$ cat src/rtl/prg_pixel_sched.sv
`default_nettype none
// ============================================================================
// Module   : prg_pixel_sched
// Purpose  : Primary-ray pixel/sample scheduler. Walks the frame in raster or
//            tiled order, issues (x,y,s) tokens to a fixed-latency datapath,
//            and buffers the returning rays in a credit-protected FIFO.
// Revision : 1.0  initial release
// ============================================================================
module prg_pixel_sched #(
    parameter int NUM_COLS   = 640,
    parameter int NUM_ROWS   = 480,
    parameter int SPP        = 1,
    parameter int TILE_W     = 8,
    parameter int TILE_H     = 8,
    parameter int PIPE_DEPTH = 40,
    parameter int FIFO_DEPTH = 16,
    parameter int DATA_W     = 211,
    localparam int XW = (NUM_COLS > 1) ? $clog2(NUM_COLS) : 1,
    localparam int YW = (NUM_ROWS > 1) ? $clog2(NUM_ROWS) : 1,
    localparam int SW = (SPP > 1) ? $clog2(SPP) : 1
) (
    input  logic              clk,
    input  logic              rst,
    input  logic              start_i,
    input  logic              tile_mode_i,
    input  logic              v0_i,
    output logic              issue_valid_o,
    output logic [XW-1:0]     issue_x_o,
    output logic [YW-1:0]     issue_y_o,
    output logic [SW-1:0]     issue_s_o,
    input  logic              ret_valid_i,
    input  logic [DATA_W-1:0] ret_data_i,
    output logic              out_valid_o,
    output logic [DATA_W-1:0] out_data_o,
    input  logic              out_stall_i,
    output logic              busy_o,
    output logic              done_o,
    output logic              err_o
);

    localparam int AW = (FIFO_DEPTH > 1) ? $clog2(FIFO_DEPTH) : 1;
    localparam int CW = AW + 1;
    localparam int HW = (PIPE_DEPTH > 0) ? $clog2(PIPE_DEPTH + 1) : 1;

    localparam logic [XW-1:0] X_LAST   = XW'(NUM_COLS - 1);
    localparam logic [XW-1:0] TX_LAST  = XW'(NUM_COLS - TILE_W);
    localparam logic [XW-1:0] TW_STEP  = XW'(TILE_W);
    localparam logic [XW-1:0] TW_M1    = XW'(TILE_W - 1);
    localparam logic [YW-1:0] Y_FIRST  = YW'(NUM_ROWS - 1);
    localparam logic [YW-1:0] TY_FIRST = YW'(NUM_ROWS - TILE_H);
    localparam logic [YW-1:0] TH_STEP  = YW'(TILE_H);
    localparam logic [YW-1:0] TH_M1    = YW'(TILE_H - 1);
    localparam logic [SW-1:0] S_LAST   = SW'(SPP - 1);
    localparam logic [CW-1:0] C_FULL   = CW'(FIFO_DEPTH);
    localparam logic [HW-1:0] C_HOLD   = HW'(PIPE_DEPTH);

    typedef enum logic [1:0] {
        S_IDLE  = 2'd0,
        S_RUN   = 2'd1,
        S_DRAIN = 2'd2
    } state_t;

    state_t            state_q, state_d;
    logic              tile_q, tile_d;
    logic [XW-1:0]     x_q, x_d, tx_q, tx_d;
    logic [YW-1:0]     y_q, y_d, ty_q, ty_d;
    logic [SW-1:0]     s_q, s_d;
    logic [CW-1:0]     infl_q, infl_d, cnt_q, cnt_d;
    logic [AW-1:0]     wp_q, rp_q;
    logic [HW-1:0]     hold_q;
    logic              err_q;
    logic [DATA_W-1:0] mem_q [FIFO_DEPTH];

    logic w_hold, w_full, w_pop, w_ret, w_bad, w_wr, w_dec, w_credit, w_issue, w_last;

    assign w_hold   = (hold_q != '0);
    assign w_full   = (cnt_q == C_FULL);
    assign w_pop    = out_valid_o & ~out_stall_i;
    assign w_ret    = ret_valid_i & ~w_hold;
    // A return nobody asked for, or one with nowhere to go, is dropped and flagged.
    assign w_bad    = w_ret & ((w_full & ~w_pop) | (infl_q == '0));
    assign w_wr     = w_ret & ~w_bad;
    assign w_dec    = w_ret & (infl_q != '0);
    assign w_credit = ({1'b0, infl_q} + {1'b0, cnt_q}) < {1'b0, C_FULL};
    assign w_issue  = (state_q == S_RUN) & v0_i & w_credit;
    assign w_last   = (x_q == X_LAST) & (y_q == '0) & (s_q == S_LAST);

    assign infl_d = infl_q + CW'(w_issue) - CW'(w_dec);
    assign cnt_d  = cnt_q + CW'(w_wr) - CW'(w_pop);

    always_comb begin
        state_d = state_q;
        tile_d  = tile_q;
        done_o  = 1'b0;
        case (state_q)
            S_IDLE: begin
                if (start_i && !w_hold) begin
                    state_d = S_RUN;
                    tile_d  = tile_mode_i;
                end
            end
            S_RUN: begin
                if (w_issue && w_last) begin
                    state_d = S_DRAIN;
                end
            end
            S_DRAIN: begin
                if (infl_q == '0 && cnt_q == '0) begin
                    state_d = S_IDLE;
                    done_o  = 1'b1;
                end
            end
            default: state_d = S_IDLE;
        endcase
    end

    always_comb begin
        x_d  = x_q;
        y_d  = y_q;
        s_d  = s_q;
        tx_d = tx_q;
        ty_d = ty_q;
        if (w_issue) begin
            if (w_last) begin
                x_d  = '0;
                y_d  = Y_FIRST;
                s_d  = '0;
                tx_d = '0;
                ty_d = TY_FIRST;
            end else if (s_q != S_LAST) begin
                s_d = s_q + SW'(1);
            end else begin
                s_d = '0;
                if (!tile_q) begin
                    if (x_q == X_LAST) begin
                        x_d = '0;
                        y_d = y_q - YW'(1);
                    end else begin
                        x_d = x_q + XW'(1);
                    end
                end else if (x_q != tx_q + TW_M1) begin
                    x_d = x_q + XW'(1);
                end else if (y_q != ty_q) begin
                    x_d = tx_q;
                    y_d = y_q - YW'(1);
                end else if (tx_q != TX_LAST) begin
                    // next tile to the right, back to its top row
                    tx_d = tx_q + TW_STEP;
                    x_d  = tx_q + TW_STEP;
                    y_d  = ty_q + TH_M1;
                end else begin
                    // first tile of the next tile row down
                    tx_d = '0;
                    x_d  = '0;
                    ty_d = ty_q - TH_STEP;
                    y_d  = ty_q - YW'(1);
                end
            end
        end
    end

    always_ff @(posedge clk) begin
        if (rst) begin
            state_q <= S_IDLE;
            tile_q  <= 1'b0;
            x_q     <= '0;
            y_q     <= Y_FIRST;
            s_q     <= '0;
            tx_q    <= '0;
            ty_q    <= TY_FIRST;
            infl_q  <= '0;
            cnt_q   <= '0;
            wp_q    <= '0;
            rp_q    <= '0;
            hold_q  <= C_HOLD;
            err_q   <= 1'b0;
        end else begin
            state_q <= state_d;
            tile_q  <= tile_d;
            x_q     <= x_d;
            y_q     <= y_d;
            s_q     <= s_d;
            tx_q    <= tx_d;
            ty_q    <= ty_d;
            infl_q  <= infl_d;
            cnt_q   <= cnt_d;
            if (w_wr) begin
                wp_q <= wp_q + AW'(1);
            end
            if (w_pop) begin
                rp_q <= rp_q + AW'(1);
            end
            if (w_hold) begin
                hold_q <= hold_q - HW'(1);
            end
            err_q <= err_q | w_bad;
        end
    end

    always_ff @(posedge clk) begin
        if (w_wr) begin
            mem_q[wp_q] <= ret_data_i;
        end
    end

    assign issue_valid_o = w_issue;
    assign issue_x_o     = w_issue ? x_q : '0;
    assign issue_y_o     = w_issue ? y_q : '0;
    assign issue_s_o     = w_issue ? s_q : '0;
    assign out_valid_o   = (cnt_q != '0);
    assign out_data_o    = out_valid_o ? mem_q[rp_q] : '0;
    assign busy_o        = (state_q != S_IDLE);
    assign err_o         = err_q;

endmodule
`default_nettype wire

$ cat config.mk
export PLATFORM = asap7
export DESIGN_NAME = prg_pixel_sched
export DESIGN_NICKNAME = d
export VERILOG_FILES = /design/src/rtl/prg_pixel_sched.sv
export SDC_FILE = /design/constraint.sdc
export NUM_CORES = 2
export LEC_CHECK = 0
export BUFFER_PORTS_ARGS = -buffer_cell BUFx3_ASAP7_75t_R
export CAP_MARGIN = 20
export CORE_MARGIN = 1
export CORE_UTILIZATION = 57
export CORNER = TC
export CTS_CLUSTER_DIAMETER = 40
export DETAILED_ROUTE_END_ITERATION = 6
export PLACE_DENSITY = 0.79
export SLEW_MARGIN = 10
export SYNTH_ARGS = -nofsm -noshare
export SYNTH_HDL_FRONTEND = slang
export SYNTH_SLANG_ARGS = --single-unit
$ cat constraint.sdc
# times in ps, capacitances in fF
create_clock -name clk -period 480 [get_ports clk]
set_input_delay 144 -clock clk [delete_from_list [all_inputs] [get_ports clk]]
set_output_delay 144 -clock clk [all_outputs]
set_load 1 [all_outputs]
==> flow_metrics.env <==
export IMPL_status="finished, violations left"
export IMPL_violations="setup timing"
export IMPL_syn_area_um2=2360
export IMPL_hold_buffers=0
export IMPL_fillerInstances=19979
export IMPL_ys_types=47
export IMPL_synth_top_area_share_pct=42.5
export IMPL_start_kind="flop"
export IMPL_setup_ws_ps=-168
export IMPL_finalSetupViolCount=242
export IMPL_combPwrFrac_pct=30.0
export IMPL_clock_skew_ps=14.4
export IMPL_area_growth_pct=8.10
export IMPL_avgRoutedWirePerCell_um=2.82
export IMPL_finalSetupTns_ps=-33570
export IMPL_synth_area_leader_cell="DFFHQNx1"
export IMPL_layout_nets=18449
export IMPL_routed_wl_mm=53.8
export IMPL_via_per_inst=8.46
export IMPL_pwr_share_seq_pct=38.3
export IMPL_slew_viol_final=0
export IMPL_die_h_um=66.3
export IMPL_leakage_nw=2560
export IMPL_cts_buffer_depth=4
export IMPL_clk_latency_ps=133
export IMPL_crit_family="compound AO/OA/AOI/OAI gates"
export IMPL_grt_start_max_net_pins=71
export IMPL_numCtsBuffers=184
export IMPL_yosysWarnings=1
export IMPL_ys_seq_elements=3443
export IMPL_finish_utilization_pct=62.0
export IMPL_via_count=161479
export IMPL_total_power_mw=23.8
export IMPL_crit_buf_inv=5
export IMPL_grt_pass1_wl_mm=80.3
export IMPL_seq_area_um2=1000
export IMPL_remaining_drc_errors=0
export IMPL_gp_congestion=0.580
export IMPL_overflow=0
export IMPL_firstDrtPassIters=4
export IMPL_period_share_pct=135
export IMPL_multi_input_area_um2=1200
export IMPL_drive_above_1_share_pct=42.9
export IMPL_ant_nets=0
export IMPL_power_per_cell_area_nw_per_um2=9350
export IMPL_synth_ff_type="DFFHQNx1"
export IMPL_crit_type="flop to output port"
export IMPL_cts_num_sinks=3443
export IMPL_core_area_um2=4110
export IMPL_cpMaxStageDelayCell="DFFHQNx3"
export IMPL_whs_ps=45.1
export IMPL_worst_ep_required_time_ps=336
export IMPL_critical_path_peak_fanout=41
export IMPL_path_clk_slew_ps=24
export IMPL_critPathArrivalTime_ps=504
export IMPL_slew_headroom_pct=43.2
export IMPL_max_cap_violations=0
export IMPL_synthesis_instances=18106
export IMPL_drt_initial_drc_count=3395
export IMPL_dp_worst_setup_slack_ps=-39.7
export IMPL_htree_levels=4
export IMPL_power_switching_mw=6.77
export IMPL_swShare_pct=28.4
export IMPL_grt_pass1_vias=141638
export IMPL_synthTopCellsByArea="DFFHQNx1 43%, OA21x2 16%, NAND2x1 13%, AO21x1 6.4%, AND2x2 4.9%"
export IMPL_critPathMostFrequentCell="OA21x2"
export IMPL_cpPeakStageDelay_ps=79
export IMPL_path_cells="BUFx6f > INVx8 > BUFx12f > BUFx24 > AO21x1 > OA21x2 > OAI21x1 > OA211x2 > OA21x2 > BUFx3"
export IMPL_track_usage_pct=14.0
export IMPL_min_period_ps=648
export IMPL_avgSynthCellArea_um2=0.130
export IMPL_internal_power_mw=17.1
export IMPL_tightest_slew_ps=182
export IMPL_dpl_hpwl_mm=34.8
export IMPL_rsz0062_at_grt="yes"
export IMPL_syn_nets=18326
export IMPL_worstSetupEndpointType="output port"
export IMPL_peakVddDrop_v=0.00767
export IMPL_pin_count=454
export IMPL_antenna_cells=0
export IMPL_ys_seq_area_share_pct=42.5
export IMPL_start_util_pct=57.4
export IMPL_clkPwrFrac_pct=31.7
export IMPL_die_width_um=66.3
export IMPL_fmax_ghz=1.54
export IMPL_cts_tree="built"
export IMPL_dieArea_um2=4400
export IMPL_ys_async_sr_fraction_pct=0
export IMPL_hold_viol_final=0
export IMPL_hp_class="primary input to flop"
export IMPL_numPortBuffers=452
export IMPL_num_rows=237
export IMPL_root_buffer="BUFx16f"
## path summary, 6_finish.rpt
| check | slack, ps | cells after the start | to | startpoint |
|---|---|---|---|---|
| max | -168 | 10 | out_data_o[196] | flop |
| min | 45 | 2 | mem_q[6][140]$_DFFE_PP_ | ret_data_i[140] |
| max reg2reg | -12 | 9 | mem_q[15][36]$_DFFE_PP_ | cnt_q[3]$_SDFF_PP0_ |
| min reg2reg | 65 | 1 | hold_q[0]$_SDFFE_PP0P_ | hold_q[0]$_SDFFE_PP0P_ |
## power by group through the flow
| stage | Sequential [mW] | Combinational (mW) | Clock [mW] |
|---|---|---|---|
| floorplan | 9.34 | 4.93 | 0 |
| global placement | 9.38 | 6.80 | 0 |
| detailed placement | 9.38 | 6.82 | 0 |
| CTS | 9.14 | 7.03 | 7.57 |
| global route | 9.14 | 7.45 | 7.81 |
| finish | 9.13 | 7.15 | 7.57 |
## metrics by stage
step | instance area, um2 | std cells
after detailed placement | 2430 | 18704
after floorplan | 2360 | 18106
after global routing | 2550 | 19085
final | 2550 | 19085
after global placement | 2430 | 18704
after CTS | 2540 | 19055
## cell usage after synthesis (29+ instances only)
cell type / count
OA21x2: 3623
NAND2x1: 3394
BUFx3: 368
AND3x1: 51
AO21x1: 1732
XNOR2x2: 45
NOR2x1: 461
INVx1: 459
DFFHQNx1: 3443
BUFx6f: 29
BUFx2: 1319
OR3x1: 32
AND2x2: 1328
OAI21x1: 856
OA211x2: 819
## kinds of logic (layout without fill, tap and decap cells)
group                    Yosys count  after routing  synth area share, %
AO/OA/AOI/OAI                   7066           7066                 30.6
AND/OR/NAND/NOR                 5345           5345                 19.9
flip-flops                      3443           3443                 42.5
buffers and inverters           2192           2458                 6.55
XOR/XNOR                          57             57                0.389
adder cells (fa/ha/maj)            2              2               0.0173
other                              1              1              0.00185
## sequential cells by signal (all words and copies together), names as in the netlist, named ones only
signal,cells
err_o,1
x_q,10
tile_q,1
rp_q,4
infl_q,5
wp_q,4
state_q,2
cnt_q,5
hold_q,6
ty_q,6
tx_q,10
mem_q,3376
y_q,9
## layer usage
layer	wire length [um]	global-route usage, %	vias to the layer above
M6	26	0	0
M3	25500	27.9	9701
M4	6680	2.93	699
M2	20400	35.6	90426
M7	0	0	-
M5	1230	2.06	14
M1	-	-	60639
## worst register-to-register path, stage delays in order, from the launching register on
cell and delay (ps):
DFFHQNx1 73, AND4x1 31, AO32x1 34, OR3x1 53
BUFx3 37, OR5x2 62, BUFx6f 30, BUFx10 46
NAND2x1 81, OA21x2 27
## placed cells by master (no fill, tap or decap), types with 461 or more instances in the layout
| cell type | count |
|---|---|
| BUFx6f | 547 |
| OA211x2 | 819 |
| NOR2x1 | 461 |
| OA21x2 | 3623 |
| BUFx3 | 973 |
| AND2x2 | 1310 |
| OAI21x1 | 856 |
| NAND2x1 | 3394 |
| AO21x1 | 1732 |
| DFFHQNx1 | 3439 |
## area by class of cell
| type | count | share of cell area [%] |
|---|---|---|
| multi-input combinational | 12470 | 47.1 |
| sequential | 3443 | 39.4 |
| timing repair buffer | 1669 | 7.86 |
| clock buffer | 280 | 3.73 |
| tap | 713 | 0.815 |
| inverter | 460 | 0.800 |
| clock inverter | 49 | 0.303 |
| tie | 1 | 0.00171 |
## what timing repair did
action,CTS,global route
resized for setup,129,82
pin swaps,9,18
setup endpoints to repair,233,241
cloned,12,18
endpoints found under the hold margin,0,0
setup buffers,10,12
No activity file was read; power rests on OpenSTA's default activity.
